===== config.mk =====
export PLATFORM = asap7
export DESIGN_NAME = combo_lock_ctrl
export DESIGN_NICKNAME = d
export VERILOG_FILES = /design/src/rtl/combo_lock_ctrl.sv
export SDC_FILE = /design/constraint.sdc
export NUM_CORES = 1
export LEC_CHECK = 0
export BUFFER_PORTS_ARGS = -buffer_cell BUFx2_ASAP7_75t_R
export CAP_MARGIN = 0
export CORE_MARGIN = 1.2
export CORE_UTILIZATION = 62
export CORNER = WC
export CTS_CLUSTER_DIAMETER = 10
export DETAILED_ROUTE_END_ITERATION = 8
export PLACE_DENSITY = 0.89
export SKIP_CTS_REPAIR_TIMING = 1
export SYNTH_ARGS = -nofsm -noshare
export SYNTH_HDL_FRONTEND = slang
export SYNTH_SLANG_ARGS = --single-unit

===== constraint.sdc =====
# times in ps, capacitances in fF
create_clock -name clk -period 1360 [get_ports clk]
set_input_delay 68 -clock clk [delete_from_list [all_inputs] [get_ports clk]]
set_output_delay 68 -clock clk [all_outputs]
set_load 1 [all_outputs]

===== src/rtl/combo_lock_ctrl.sv =====
`default_nettype none
// ============================================================================
// Module   : combo_lock_ctrl
// Brief    : Digit-by-digit combination lock sequencer with timed unlock
//            window and lockout after repeated failed entries.
// Revision : 1.0 - initial release
// ============================================================================
module combo_lock_ctrl #(
    parameter int CODE_LEN       = 4,
    parameter int KEY_W          = 2,
    parameter int MAX_TRIES      = 3,
    parameter int UNLOCK_CYCLES  = 8,
    parameter int LOCKOUT_CYCLES = 16
) (
    input  logic                      clk,
    input  logic                      reset,
    input  logic                      btn_valid,
    input  logic [KEY_W-1:0]          btn_code,
    input  logic [CODE_LEN*KEY_W-1:0] code_word,
    input  logic                      clear_entry,
    input  logic                      relock,
    output logic                      unlocked,
    output logic                      error,
    output logic                      locked_out,
    output logic [3:0]                digit_count,
    output logic [3:0]                fail_count
);

    localparam logic [1:0]  c_ST_ENTRY   = 2'd0;
    localparam logic [1:0]  c_ST_OPEN    = 2'd1;
    localparam logic [1:0]  c_ST_LOCKOUT = 2'd2;

    localparam logic [3:0]  c_LAST_DIGIT = 4'(CODE_LEN - 1);
    localparam logic [4:0]  c_MAX_TRIES  = 5'(MAX_TRIES);
    localparam logic [15:0] c_UNLOCK     = 16'(UNLOCK_CYCLES);
    localparam logic [15:0] c_LOCKOUT    = 16'(LOCKOUT_CYCLES);

    logic [1:0]       r_state;
    logic [1:0]       w_state_nxt;
    logic             r_mismatch;
    logic             w_mismatch_nxt;
    logic [15:0]      r_timer;
    logic [15:0]      w_timer_nxt;
    logic [3:0]       r_digit_count;
    logic [3:0]       w_digit_count_nxt;
    logic [3:0]       r_fail_count;
    logic [3:0]       w_fail_count_nxt;
    logic             r_unlocked;
    logic             w_unlocked_nxt;
    logic             r_error;
    logic             w_error_nxt;
    logic             r_locked_out;
    logic             w_locked_out_nxt;

    logic [KEY_W-1:0] w_expected_digit;
    logic             w_press;
    logic             w_final_digit;
    logic             w_final_fail;
    logic             w_tries_exhausted;
    logic             w_timer_last;
    logic [15:0]      w_timer_dec;

    // code_word is read at the press edge, so late edits only affect later digits
    assign w_expected_digit  = code_word[int'(r_digit_count) * KEY_W +: KEY_W];
    assign w_press           = btn_valid && !clear_entry;
    assign w_final_digit     = (r_digit_count == c_LAST_DIGIT);
    assign w_final_fail      = r_mismatch || (btn_code != w_expected_digit);
    assign w_tries_exhausted = (({1'b0, r_fail_count} + 5'd1) >= c_MAX_TRIES);
    assign w_timer_last      = (r_timer == 16'd1);
    assign w_timer_dec       = (r_timer != 16'd0) ? (r_timer - 16'd1) : 16'd0;

    // ------------------------------------------------------------------
    // State and data registers
    // ------------------------------------------------------------------
    always_ff @(posedge clk) begin
        if (reset) begin
            r_state       <= c_ST_ENTRY;
            r_mismatch    <= 1'b0;
            r_timer       <= 16'd0;
            r_digit_count <= 4'd0;
            r_fail_count  <= 4'd0;
            r_unlocked    <= 1'b0;
            r_error       <= 1'b0;
            r_locked_out  <= 1'b0;
        end else begin
            r_state       <= w_state_nxt;
            r_mismatch    <= w_mismatch_nxt;
            r_timer       <= w_timer_nxt;
            r_digit_count <= w_digit_count_nxt;
            r_fail_count  <= w_fail_count_nxt;
            r_unlocked    <= w_unlocked_nxt;
            r_error       <= w_error_nxt;
            r_locked_out  <= w_locked_out_nxt;
        end
    end

    // ------------------------------------------------------------------
    // Next-state logic
    // ------------------------------------------------------------------
    always_comb begin
        w_state_nxt       = r_state;
        w_mismatch_nxt    = r_mismatch;
        w_timer_nxt       = r_timer;
        w_digit_count_nxt = r_digit_count;
        w_fail_count_nxt  = r_fail_count;

        case (r_state)
            c_ST_ENTRY: begin
                if (clear_entry) begin
                    w_digit_count_nxt = 4'd0;
                    w_mismatch_nxt    = 1'b0;
                end else if (btn_valid) begin
                    if (!w_final_digit) begin
                        w_mismatch_nxt    = w_final_fail;
                        w_digit_count_nxt = r_digit_count + 4'd1;
                    end else begin
                        w_digit_count_nxt = 4'd0;
                        w_mismatch_nxt    = 1'b0;
                        if (!w_final_fail) begin
                            w_state_nxt      = c_ST_OPEN;
                            w_fail_count_nxt = 4'd0;
                            w_timer_nxt      = c_UNLOCK;
                        end else if (w_tries_exhausted) begin
                            w_state_nxt      = c_ST_LOCKOUT;
                            w_fail_count_nxt = 4'd0;
                            w_timer_nxt      = c_LOCKOUT;
                        end else begin
                            w_fail_count_nxt = r_fail_count + 4'd1;
                        end
                    end
                end
            end

            c_ST_OPEN: begin
                w_timer_nxt = w_timer_dec;
                if (w_timer_last || relock) begin
                    w_state_nxt = c_ST_ENTRY;
                    w_timer_nxt = 16'd0;
                end
            end

            c_ST_LOCKOUT: begin
                w_timer_nxt = w_timer_dec;
                if (w_timer_last) begin
                    w_state_nxt = c_ST_ENTRY;
                    w_timer_nxt = 16'd0;
                end
            end

            default: begin
                w_state_nxt       = c_ST_ENTRY;
                w_mismatch_nxt    = 1'b0;
                w_timer_nxt       = 16'd0;
                w_digit_count_nxt = 4'd0;
            end
        endcase
    end

    // ------------------------------------------------------------------
    // Output logic (values registered alongside the state)
    // ------------------------------------------------------------------
    always_comb begin
        w_unlocked_nxt   = (w_state_nxt == c_ST_OPEN);
        w_locked_out_nxt = (w_state_nxt == c_ST_LOCKOUT);
        w_error_nxt      = (r_state == c_ST_ENTRY) && w_press
                           && w_final_digit && w_final_fail;
    end

    assign unlocked    = r_unlocked;
    assign error       = r_error;
    assign locked_out  = r_locked_out;
    assign digit_count = r_digit_count;
    assign fail_count  = r_fail_count;

endmodule
`default_nettype wire


== Word level (Yosys, flattened, before mapping) ==
Index checks and enable logic that the tools add are counted.
Word-level totals
  flip-flop bits (word level): 30
  bits in latches: 0
  RAM bits: 0
  bits in read-only memories: 0
  input bits: 15
  logic and storage cells: 68
  memories: 0
Cells by class
  add/sub/neg operators: 4
  multipliers: 0
  div/mod/pow operators: 0
  order comparisons: 1
  equality and inequality tests: 12
  shift operators: 1
  muxes and demuxes: 27
  bitwise operators: 2
  reduce and logical (&&, ||, !) cells: 13
Operators by type and width (count)
  $mux 16: 8
  $pmux 16 s3: 1
  $mux 4: 5
  $eq 16x1->1 const B: 1
  $reduce_bool 16->1: 1
  $sub 16x1->16 const B: 1
  $mux 2: 7
  $add 4x1->4 const B: 2
  $pmux 4 s2: 1
  $reduce_and 4->1: 2
  $shiftx 8x6->2: 1
  $ne 2x2->1 const B: 3
  $ne 3x3->1 const B: 2
  $pmux 2 s3: 1
  $add 4x1->5 const B: 1
  $ge 5x2->1 const B: 1
  $eq 2x1->1 const B: 2
  $eq 2x2->1 const B: 2
  $eq 4x2->1 const B: 1
  $logic_and 1x1->1: 4
  $mux 1: 3
  $logic_not 2->1: 1
  $logic_or 1x1->1: 2
  $ne 2x2->1: 1
  other kinds (5): 6

== Logic depth before layout (Yosys ltp) ==
Gate-level depths: netlist (run 1).
  word-level depth: 9
  depth in mapped cells: 10
  mapped depth without buffers: 7

== Worst setup path before layout (run 1) ==
Ideal clock, no wire load.
  path kind: register to register
  start: register r_timer[11]
  end: register r_timer[14]
  library setup time: 8.2 ps
  data arrival time: 489.7 ps
  data required time: 1351.8 ps
  slack: 862.1 ps
  cell stages (with the launch flop): 10
  path buffers: 2
  period minus slack after synthesis: 497.9 ps
  cell sequence: DFFHQNx1 > AND5x2 > AND4x1 > AND5x2 > OR3x2 > BUFx6f > NOR2x1 > OR3x1 > AO32x1 > BUFx3
On the way
  word-level cells in the longest chain between the ends: 4
  elaborated cells between the ends (all ways): 8
  classes of those cells: 1 x add/sub; 1 x eq/ne; 4 x mux; 2 x reduce/logical
RTL lines
  from (decl): RTL line 42  | logic [15:0] r_timer;
  from (signal assigned): RTL line 88  | r_timer <= w_timer_nxt;
  $sub 16x1->16 (tied with other cells): RTL line 70  | assign w_timer_dec = (r_timer != 16'd0) ? (r_timer - 16'd1) : 16'd0;
  $mux 16 / $logic_or 1x1->1 (equally long branches): RTL line 70, 136
  $mux 16 (on tied branches): RTL line 144, 136
  $pmux 16 s3 (*): RTL line 107  | case (r_state)
Mark *: on every way between the ends. The rest lies on a longest branch, timed or not.
A chain may end at the register's enable or synchronous reset.

== Worst setup path after layout (run 1) ==
  start: register r_digit_count[0] (netlist: digit_count[0])
  end: register r_timer[11]
On the way
  word-level cells in the longest chain between the ends: 8
  elaborated cells between the ends (all ways): 12
  classes of those cells: 4 x eq/ne; 1 x shift; 5 x mux; 2 x reduce/logical
RTL lines
  from (decl): RTL line 44  | logic [3:0] r_digit_count;
  from (signal assigned): RTL line 89  | r_digit_count <= w_digit_count_nxt;
  $shiftx 8x6->2: RTL line 64  | assign w_expected_digit = code_word[int'(r_digit_count) * KEY_W +: KEY_W];
  $ne 2x2->1: RTL line 67  | assign w_final_fail = r_mismatch || (btn_code != w_expected_digit);
  $logic_or 1x1->1: RTL line 67
  $mux 16: RTL line 119  | if (!w_final_fail) begin
  $mux 16: RTL line 113  | if (!w_final_digit) begin
  $mux 16: RTL line 112  | end else if (btn_valid) begin
  $mux 16: RTL line 109  | if (clear_entry) begin
  $pmux 16 s3: RTL line 107
Several ways; a longest one is shown, not always the timed one. The select of a mux whose other input is x is not followed.

==> results by group, run 1 <==
Timing
  – Worst rel slew slack: 39.66%
  – Max Freq: 1723 MHz
  – RSZ-0062 raised after global routing: no
  – Max Slew Vio Count: 0
  – TNS Setup: 0 ps
  – Skew final: 7.795 ps
  – Hold slack: 41.95 ps
  – Measured slew at the worst slew-check pin: 193.1 ps
  – Final setup viols: 0
  – Clock period minus worst slack: 580.5 ps
  – Final hold violation count: 0
  – Fin crit share: 42.68%

Drt
  – Routed Antenna Nets: 0
  – Routed WL: 454 um
  – DRC errors left: 0
  – DR iter-0 viols: 64
  – Drt wl/cell: 1.675 um
  – DR vias: 1988
  – Via-per-instance ratio: 7.336
  – Drt pass-1 iters: 4

GRT
  – Pin count of the biggest net entering global routing: 21
  – First-pass GRT wire length: 747 um
  – Gr ovfl total: 0
  – Vias in the first global route: 1749
  – All-layer global routing usage: 7.028%

Critical path
  – Reg2reg setup slack: 780 ps
  – CP endpoint kind: flop
  – WS Path Type: reg -> reg
  – Arr. time, crit path: 638 ps
  – Crit-path max FO: 14
  – Startpoint types: flop
  – FF-to-FF Start: digit_count[0]$_SDFFE_PP0P_
  – Worst endpoint required time: 1417 ps
  – Cells on worst reg2reg path: 6
  – Critical register-to-register path endpoint: r_timer[11]$_SDFFE_PP0P_

Clock tree
  – H-tree depth: 1
  – CTS tree: built
  – CTS Buf Count: 3
  – CTS Buffer Depth: 2
  – CTS Root Cell: BUFx2
  – CTS sink cnt: 26
  – Insertion delay of the later-clocked pin in the worst-skew pair: 77 ps
  – Clock transition at path regs: 69 ps

Logic synthesis
  – Compound-cell area share of the yosys netlist: 22.98%
  – Largest family of logic cells by synthesized area: simple AND/OR/NAND/NOR gates
  – Synth warn: 1
  – XOR/XNOR Fraction of Synth Area: 1.793%
  – Adder-cell share of the synthesized area: 0%
  – Post-synth top area share: 28.25%
  – Mean Syn Cell Area: 0.1188 sq um
  – Synth cell types: 34
  – Simple-gate portion of the synthesized area: 32.43%
  – Most common cell in the netlist: DFFHQNx1
  – Asr flop ratio synth: 0%
  – Sequential area share after synthesis: 28.25%
  – Gate Count Post-Synth: 226
  – Most instantiated cells after synthesis: DFFHQNx1 (26), INVx1 (24), NOR2x1 (20)
  – Primary FF master, synth: DFFHQNx1
  – Post-synthesis register bit count: 26
  – Synthesized cell area: 26.84 sq um
  – Ranking of synthesized cells by area: DFFHQNx1 (28%), NOR2x1 (6.5%), OR3x1 (5.9%), AO32x1 (4.8%), BUFx2 (4.3%)
  – Area leader, netlist: DFFHQNx1

Place
  – Hpwl dp: 336.4 um
  – Placed inst area: 27.25 sq um
  – GP Congestion: 0.5373
  – I/O Buffers: 23

Min path
  – Worst min path class: in -> reg
  – Hold Crit Depth: 4
  – Hold Path End: r_state[0]$_SDFF_PP0_
  – Start point of the worst hold path: relock

Run
  – Max capacitance violation total: 0

Die
  – Die area: 80.62 sq um
  – Initial core utilization: 66.15%
  – Height of the die: 8.979 um
  – Total core area: 40.58 sq um
  – IO Pins: 26
  – Row count: 23
  – Die width: 8.979 um

Power and ir drop
  – Worst vdd ir: 0.0004852 V
  – LEAKAGE: 353.0 nW
  – Overall power consumption: 0.00003066 W
  – PD cells: 1112 nW/um^2

Cells and area
  – Final core utilization: 67.98%
  – Design Area, Final: 27.59 sq um
  – Proportion of layout cells with a drive suffix above 1: 26.67%
  – Number of inserted diodes: 0
  – Fin nets: 241
  – Layout area overhead: 2.770%

Status
  – Status: finished, final reports clean
## per-stage QoR
stage | setup slack (ps) | instances
global placement | 801.8 | 267
detailed placement | 793.5 | 267
finish | 779.5 | 271
floorplan | 862.1 | 227
CTS | 782.5 | 271
global route | 762.1 | 271
## state kept, by name, summed over array words and instances, names as in the netlist
| signal | flops |
|---|---|
| digit_count | 4 |
| error | 1 |
| fail_count | 2 |
| r_mismatch | 1 |
| r_state | 2 |
| r_timer | 16 |
## worst max-delay path, stage by stage (launching register included)
cell and delay, ps:
DFFHQNx1 146, OA211x2 102, OR3x1 47, AO33x2 70
NOR3x1 80, OR2x2 69, OA211x2 43
## layer usage
layer / share of wire, % / GRT usage, % / vias to the layer above / routed length [um]
M1: - / - / 777 / -
M4: 11 / 1.773 / 17 / 49
M7: 0 / 0 / - / 0
M2: 37 / 16.17 / 1065 / 170
M3: 48 / 13.89 / 129 / 218
M6: 0 / 0 / 0 / 0
M5: 3.5 / 2.227 / 0 / 16
## cells in the final DEF, fill, tap and decap left out, types with 6 or more instances in the layout
cell	instances
AND2x2	8
OAI21x1	8
OA211x2	7
AOI21x1	8
NAND2x1	12
BUFx2	26
NOR2x1	20
AND3x1	13
INVx1	24
OR3x1	18
AND4x1	6
DFFHQNx1	26
AO32x1	11
## final cells by class
type                    instances  area [sq um]
repair buffers                 23         1.677
flip-flops and latches         26         7.582
tie cells                       2       0.08748
well taps                      46         1.341
inverters                      26         1.210
fillers                       220         12.99
clock buffers                   4        0.3353
multi-input cells             144         15.35
## where the power goes
group	leakage (nW)	total, W	internal (W)	switching [W]
registers	65.6	0.0000182	0.0000178	0.000000288
clock network	4.71	0.00000831	0.00000283	0.00000548
logic	283	0.00000415	0.00000167	0.00000219
## worst max path at each step
stage	from	depth (start not counted)	slack [ps]	end
after floorplan	r_timer[11]$_SDFFE_PP0P_	9	862	r_timer[14]$_SDFFE_PP0P_
after global placement	digit_count[0]$_SDFFE_PP0P_	6	802	r_timer[15]$_SDFFE_PP0P_
after detailed placement	digit_count[0]$_SDFFE_PP0P_	6	793	r_timer[15]$_SDFFE_PP0P_
after CTS	digit_count[0]$_SDFFE_PP0P_	6	783	r_timer[11]$_SDFFE_PP0P_
after global routing	digit_count[0]$_SDFFE_PP0P_	7	762	r_timer[11]$_SDFFE_PP0P_
final	digit_count[0]$_SDFFE_PP0P_	6	780	r_timer[11]$_SDFFE_PP0P_
## logic make-up (layout without fill, tap and decap cells)
| group | after synthesis | count (layout) |
|---|---|---|
| AOI/OAI and AO/OA | 51 | 51 |
| xor gates and xnor gates | 3 | 3 |
| buffers and inverters | 55 | 53 |
| DFF | 26 | 26 |
| other | 1 | 2 |
| and+or+nand+nor | 90 | 90 |
No activity file was read; power rests on OpenSTA's default activity.
==> run 2: changes to the inputs <==
--- a/config.mk
+++ b/config.mk
@@ -5,14 +5,15 @@
 export SDC_FILE = /design/constraint.sdc
 export NUM_CORES = 1
 export LEC_CHECK = 0
+export ABC_AREA = 1
 export BUFFER_PORTS_ARGS = -buffer_cell BUFx2_ASAP7_75t_R
 export CAP_MARGIN = 0
 export CORE_MARGIN = 1.2
-export CORE_UTILIZATION = 62
+export CORE_UTILIZATION = 53
 export CORNER = WC
 export CTS_CLUSTER_DIAMETER = 10
 export DETAILED_ROUTE_END_ITERATION = 8
-export PLACE_DENSITY = 0.89
+export PLACE_DENSITY = 0.81
 export SKIP_CTS_REPAIR_TIMING = 1
 export SYNTH_ARGS = -nofsm -noshare
 export SYNTH_HDL_FRONTEND = slang
==> constraint.sdc (replaced) <==
# times in ps, capacitances in fF
create_clock -name clk -period 495 [get_ports clk]
set_input_delay 24.75 -clock clk [delete_from_list [all_inputs] [get_ports clk]]
set_output_delay 24.75 -clock clk [all_outputs]
set_load 1 [all_outputs]
==> run 2 against run 1 <==
  * Wire length fell by 9.3%
  * Clock power is 130% higher
  * Combinational power rose to 3.3 times the previous value
  * Worst hold slack lost 22 ps
  * Maximum frequency rose by 24%
  * Synthesized cell count increased by 3.1%
  * Sequential share of layout area is 2.8 points lower
  * Critical path depth rose by 4
  * Clock skew about the same
  * Critical endpoint is now r_timer[6]$_SDFFE_PP0P_
  * Highest routed layer unchanged
==> results by group, run 2 <==
Status
  – Status: finished, final reports clean

Critical path
  – Cells on worst reg2reg path: 10
  – WS Path Type: reg -> reg
  – Reg2reg setup slack: 25 ps
  – Startpoint types: flop
  – Critical register-to-register path endpoint: r_timer[6]$_SDFFE_PP0P_
  – Crit-path cells: OAI21x1, NOR2x2, OAI21x1, AND2x2, OAI21x1, OAI21x1, AOI21x1, BUFx3, NAND2x1, AOI21x1
  – Crit-path max FO: 9
  – CP max stage delay: 140 ps
  – CP endpoint kind: flop
  – Arr. time, crit path: 520 ps
  – Worst endpoint required time: 545 ps
  – Most frequent CP cell: OAI21x1
  – FF-to-FF Start: digit_count[1]$_SDFFE_PP0P_
  – Slowest-stage cell, CP: DFFHQNx1

Drt
  – M2 WL: 176 um
  – Via-per-instance ratio: 5.879
  – DR iter-0 viols: 26
  – DRC errors left: 0
  – DR vias: 1840
  – DR WL M3: 198 um
  – Drt wl/cell: 1.316 um
  – Routed Antenna Nets: 0
  – M4 Wirelength: 24 um
  – Drt pass-1 iters: 2
  – Routed WL: 412 um

Cells and area
  – Most frequent cells in the layout: INVx1 (36), BUFx2 (32), NAND2x1 (28), DFFHQNx1 (26)
  – Number of inserted diodes: 0
  – Fin nets: 278
  – Proportion of layout cells with a drive suffix above 1: 29.12%
  – Most common cell after layout, fill and taps aside: INVx1
  – Largest register FFs: 16
  – Final core utilization: 60.96%
  – Layout area overhead: 10.77%
  – Top reg by flops: r_timer

Logic synthesis
  – Post-synth top area share: 27.33%
  – Area leader, netlist: DFFHQNx1
  – Synthesized cell area: 27.75 sq um
  – Ranking of synthesized cells by area: DFFHQNx1 (27%), AOI21x1 (9.7%), OAI21x1 (9.7%), NAND2x1 (8.8%), NOR2x1 (6.3%)
  – Most common cell in the netlist: INVx1
  – Most instantiated cells after synthesis: INVx1 (36), NAND2x1 (28), DFFHQNx1 (26)
  – Primary FF master, synth: DFFHQNx1
  – Mean Syn Cell Area: 0.1191 sq um
  – Gate Count Post-Synth: 233
  – Post-synthesis register bit count: 26
  – Asr flop ratio synth: 0%
  – Synth cell types: 23
  – Sequential area share after synthesis: 27.33%
  – Synth warn: 1

Clock tree
  – CTS Root Cell: BUFx2
  – CTS Buf Count: 3
  – Clock transition at path regs: 66 ps
  – CTS Buffer Depth: 2
  – CTS tree: built
  – Insertion delay of the later-clocked pin in the worst-skew pair: 74 ps
  – CTS sink cnt: 26
  – H-tree depth: 1

Timing
  – Fin crit share: 94.92%
  – TNS Setup: 0 ps
  – Max Freq: 2128 MHz
  – Final setup viols: 0
  – Clock period minus worst slack: 469.9 ps
  – Skew final: 7.787 ps
  – Measured slew at the worst slew-check pin: 185.3 ps
  – Final hold violation count: 0
  – Worst rel slew slack: 42.08%
  – RSZ-0062 raised after global routing: no
  – Max Slew Vio Count: 0

Die
  – Height of the die: 9.635 um
  – Die area: 92.83 sq um
  – IO Pins: 26
  – Row count: 26
  – Total core area: 50.42 sq um
  – Die width: 9.635 um
  – Initial core utilization: 55.03%

Min path
  – Start point of the worst hold path: reset
  – Worst min path class: in -> reg
  – Hold Crit Depth: 2
  – Hold Path End: r_timer[0]$_SDFFE_PP0P_

GRT
  – Gr ovfl total: 0
  – Pin count of the biggest net entering global routing: 21
  – First-pass GRT wire length: 718 um
  – All-layer global routing usage: 5.874%
  – Vias in the first global route: 1756

Place
  – I/O Buffers: 23
  – Hpwl dp: 341.3 um
  – GP Congestion: 0.5303

Power and ir drop
  – Overall power consumption: 0.00008211 W
  – PD cells: 2671 nW/um^2
  – Worst vdd ir: 0.0008396 V
  – LEAKAGE: 415.9 nW

Run
  – Max capacitance violation total: 0
==> run 2: cell count changes after synthesis, moves of 8 or more <==
cell / previous run / this run
BUFx2: 16 / 4
INVx1: 24 / 36
OAI21x1: 8 / 23
OR3x1: 18 / 2
XOR2x2: 0 / 8
AO32x1: 11 / 0
NAND2x2: 0 / 10
NAND2x1: 12 / 28
AOI21x1: 8 / 23
==> run 2: area by class of cell <==
| cell class | count | area (sq um) |
|---|---|---|
| multi-input combinational | 159 | 17.00 |
| tap | 52 | 1.516 |
| clock buffer | 3 | 0.2187 |
| fill | 297 | 19.68 |
| sequential | 26 | 7.582 |
| tie | 2 | 0.08748 |
| inverter | 38 | 1.866 |
| timing repair buffer | 33 | 2.464 |
==> run 2: cell families (layout without fill, tap and decap cells) <==
kind of cell | count (synthesis) | count (layout) | share of synthesized area (%)
buffers and inverters | 47 | 74 | 11.25
AOI/OAI and AO/OA | 58 | 58 | 23.49
xor gates and xnor gates | 8 | 8 | 4.624
and+or+nand+nor | 93 | 93 | 33.16
other | 1 | 2 | 0.1576
DFF | 26 | 26 | 27.33
==> run 2: report_power, final <==
part | switching [W] | internal [W]
logic | 0.00000783 | 0.00000563
clock network | 0.0000139 | 0.00000494
registers | 0.000000265 | 0.0000492
total | 0.0000220 | 0.0000597
==> run 2: how the worst max path moves through the flow <==
| stage | startpoint | endpoint | slack (ps) |
|---|---|---|---|
| final | digit_count[1]$_SDFFE_PP0P_ | r_timer[6]$_SDFFE_PP0P_ | 25 |
| after global placement | digit_count[0]$_SDFFE_PP0P_ | r_timer[6]$_SDFFE_PP0P_ | 40 |
| after CTS | digit_count[0]$_SDFFE_PP0P_ | r_timer[5]$_SDFFE_PP0P_ | 17 |
| after global routing | digit_count[1]$_SDFFE_PP0P_ | r_timer[5]$_SDFFE_PP0P_ | 1 |
| after floorplan | r_timer[0]$_SDFFE_PP0P_ | r_timer[10]$_SDFFE_PP0P_ | 36 |
| after detailed placement | digit_count[0]$_SDFFE_PP0P_ | r_timer[6]$_SDFFE_PP0P_ | 31 |
==> run 2: worst max-delay path: cells and delay by family, from the launching register on <==
kind / cells / cell delay (ps)
AO/OA/AOI/OAI: 6 / 160
buffers and inverters: 1 / 62
flip-flops: 1 / 140
AND/OR/NAND/NOR: 3 / 82
==> run 2: metal layers <==
layer	share of wire, %	global-route usage, %
M7	0	0
M4	5.8	1.441
M3	48	11.72
M6	0	0
M2	43	13.88
M5	3.2	1.313
==> run 2: per-stage QoR <==
step | setup WS [ps] | cells | instance area [sq um] | hold WS [ps]
floorplan | 36.45 | 234 | 27.79 | 48.59
global placement | 39.68 | 308 | 30.36 | 89.59
detailed placement | 31.25 | 308 | 30.36 | 90.56
CTS | 16.54 | 311 | 30.57 | -3.380
global route | 1.420 | 313 | 30.73 | 17.36
finish | 25.13 | 313 | 30.73 | 19.65
==> run 3: changes to the inputs <==
--- a/config.mk
+++ b/config.mk
@@ -9,11 +9,12 @@
 export BUFFER_PORTS_ARGS = -buffer_cell BUFx2_ASAP7_75t_R
 export CAP_MARGIN = 0
 export CORE_MARGIN = 1.2
-export CORE_UTILIZATION = 53
+export CORE_UTILIZATION = 45
 export CORNER = WC
 export CTS_CLUSTER_DIAMETER = 10
 export DETAILED_ROUTE_END_ITERATION = 8
-export PLACE_DENSITY = 0.81
+export GPL_TIMING_DRIVEN = 1
+export PLACE_DENSITY = 0.71
 export SKIP_CTS_REPAIR_TIMING = 1
 export SYNTH_ARGS = -nofsm -noshare
 export SYNTH_HDL_FRONTEND = slang
==> run 3 against run 2 <==
  * Clock power is 22% higher
  * Worst hold slack worse by 7.0 ps
  * Sequential power hardly changed
  * Cell count is 1.6% higher
  * Largest cell class unchanged
  * Highest routed layer unchanged
==> results by group, run 3 (synthesis results as in run 2) <==
Status
  – Status: finished, final reports clean

GRT
  – Vias in the first global route: 1691
  – Pin count of the biggest net entering global routing: 20
  – First-pass GRT wire length: 700 um
  – All-layer global routing usage: 5.114%
  – Gr ovfl total: 0

Cells and area
  – Final core utilization: 52.75%
  – Top reg by flops: r_timer
  – Largest register FFs: 16
  – Most common cell after layout, fill and taps aside: INVx1
  – Filler instances: 345
  – Proportion of layout cells with a drive suffix above 1: 29.39%
  – Layout area overhead: 11.77%
  – Design Area, Final: 31.01 sq um
  – Number of inserted diodes: 0
  – Fin nets: 278
  – Most frequent cells in the layout: INVx1 (36), BUFx2 (33), NAND2x1 (28), DFFHQNx1 (26)
  – Finished Layout Cells: 318

Clock tree
  – CTS tree: built
  – CTS Root Cell: BUFx2
  – Insertion delay of the later-clocked pin in the worst-skew pair: 77 ps
  – Clock transition at path regs: 72 ps
  – CTS Buf Count: 3
  – H-tree depth: 1
  – CTS Buffer Depth: 2
  – CTS sink cnt: 26

Critical path
  – CP Launch Point: digit_count[1]$_SDFFE_PP0P_
  – Critical register-to-register path endpoint: r_timer[7]$_SDFFE_PP0P_
  – CP bufs+invs: 1
  – Reg2reg setup slack: 22 ps
  – Cells on worst reg2reg path: 10
  – Crit-path max FO: 16
  – Worst endpoint required time: 548 ps
  – CP endpoint kind: flop
  – Arr. time, crit path: 527 ps
  – Startpoint types: flop
  – Crit-path cells: OAI21x1, NOR2x2, OAI21x1, AND2x2, OAI21x1, OAI21x1, AOI21x1, BUFx6f, NAND2x1, AOI21x1
  – CP max stage delay: 142 ps
  – Top delay family on crit path: compound AO/OA/AOI/OAI gates
  – Slowest-stage cell, CP: DFFHQNx1
  – FF-to-FF Start: digit_count[1]$_SDFFE_PP0P_
  – WS Path Type: reg -> reg
  – Most frequent CP cell: OAI21x1

Die
  – Height of the die: 10.25 um
  – Die width: 10.25 um
  – Total core area: 58.79 sq um
  – Row count: 28
  – Initial core utilization: 47.20%
  – IO Pins: 26
  – Die area: 105.1 sq um

Drt
  – Routed WL: 403 um
  – DRC errors left: 0
  – DR vias: 1788
  – Routed Antenna Nets: 0
  – Drt pass-1 iters: 2
  – Drt wl/cell: 1.267 um
  – Via-per-instance ratio: 5.623
  – DR iter-0 viols: 42

Timing
  – TNS Setup: 0 ps
  – Max Freq: 2113 MHz
  – Final Worst Setup Slack: 21.73 ps
  – Measured slew at the worst slew-check pin: 183.7 ps
  – Final setup viols: 0
  – Max Slew Vio Count: 0
  – Fin crit share: 95.61%
  – RSZ-0062 raised after global routing: no
  – Worst rel slew slack: 42.59%
  – Clock period minus worst slack: 473.3 ps
  – Final hold violation count: 0
  – Skew final: 8.336 ps

Min path
  – Hold Crit Depth: 4
  – Start point of the worst hold path: reset
  – Hold Path End: fail_count[1]$_SDFFE_PP0P_
  – Worst min path class: in -> reg

Power and ir drop
  – Worst vdd ir: 0.0007752 V
  – PD cells: 2792 nW/um^2
  – LEAKAGE: 417.5 nW

Run
  – Max capacitance violation total: 0

Place
  – GP Congestion: 0.5175
  – Post-placement cell count: 310
  – Hpwl dp: 326.1 um
  – Setup slack after placement: 31.46 ps
  – I/O Buffers: 23
  – Placed inst area: 30.37 sq um
-- run 3: worst max-delay path by stage --
stage                                to  slack [ps]  cells past startpoint
5_1_grt         r_timer[5]$_SDFFE_PP0P_           2                     10
2_1_floorplan  r_timer[10]$_SDFFE_PP0P_          36                      8
3_3_place_gp    r_timer[7]$_SDFFE_PP0P_          32                     12
6_report        r_timer[7]$_SDFFE_PP0P_          22                     10
3_5_place_dp    r_timer[7]$_SDFFE_PP0P_          31                     12
4_1_cts         r_timer[7]$_SDFFE_PP0P_          17                     12
-- run 3: power breakdown --
group	leakage, nW	internal, W	switching, W
combinational	347	0.00000589	0.00000793
clock	4.71	0.00000778	0.0000151
sequential	65.6	0.0000492	0.000000267
-- run 3: metal layers --
metal,global-route usage (%),vias up,wire length [um]
M1,-,787,-
M2,11.85,922,169
M3,9.933,55,195
M4,1.384,24,17
M5,1.643,0,21
M6,0,0,0
M7,0,-,0
-- run 3: worst register-to-register path, stage by stage, from the launching register on --
cell and delay [ps]:
DFFHQNx1 142, OAI21x1 45, NOR2x2 20, OAI21x1 25
AND2x2 39, OAI21x1 25, OAI21x1 20, AOI21x1 25
BUFx6f 59, NAND2x1 28, AOI21x1 21
-- run 3: layout make-up --
cell class	count	area, sq um	share of cell area [%]
multi-input cells	159	17.00	54.82
tie cells	2	0.08748	0.2821
clock buffers	4	0.3353	1.081
flip-flops and latches	26	7.582	24.45
inverters	38	1.866	6.018
well taps	56	1.633	5.266
repair buffers	33	2.508	8.086
-- run 3: metrics by stage --
stage,hold slack (ps),total power (W)
floorplan,48.59,0.00006343
global placement,85.24,0.00006522
detailed placement,86.30,0.00006530
CTS,-12.28,0.00008675
global route,13.31,0.00008913
finish,12.62,0.00008659
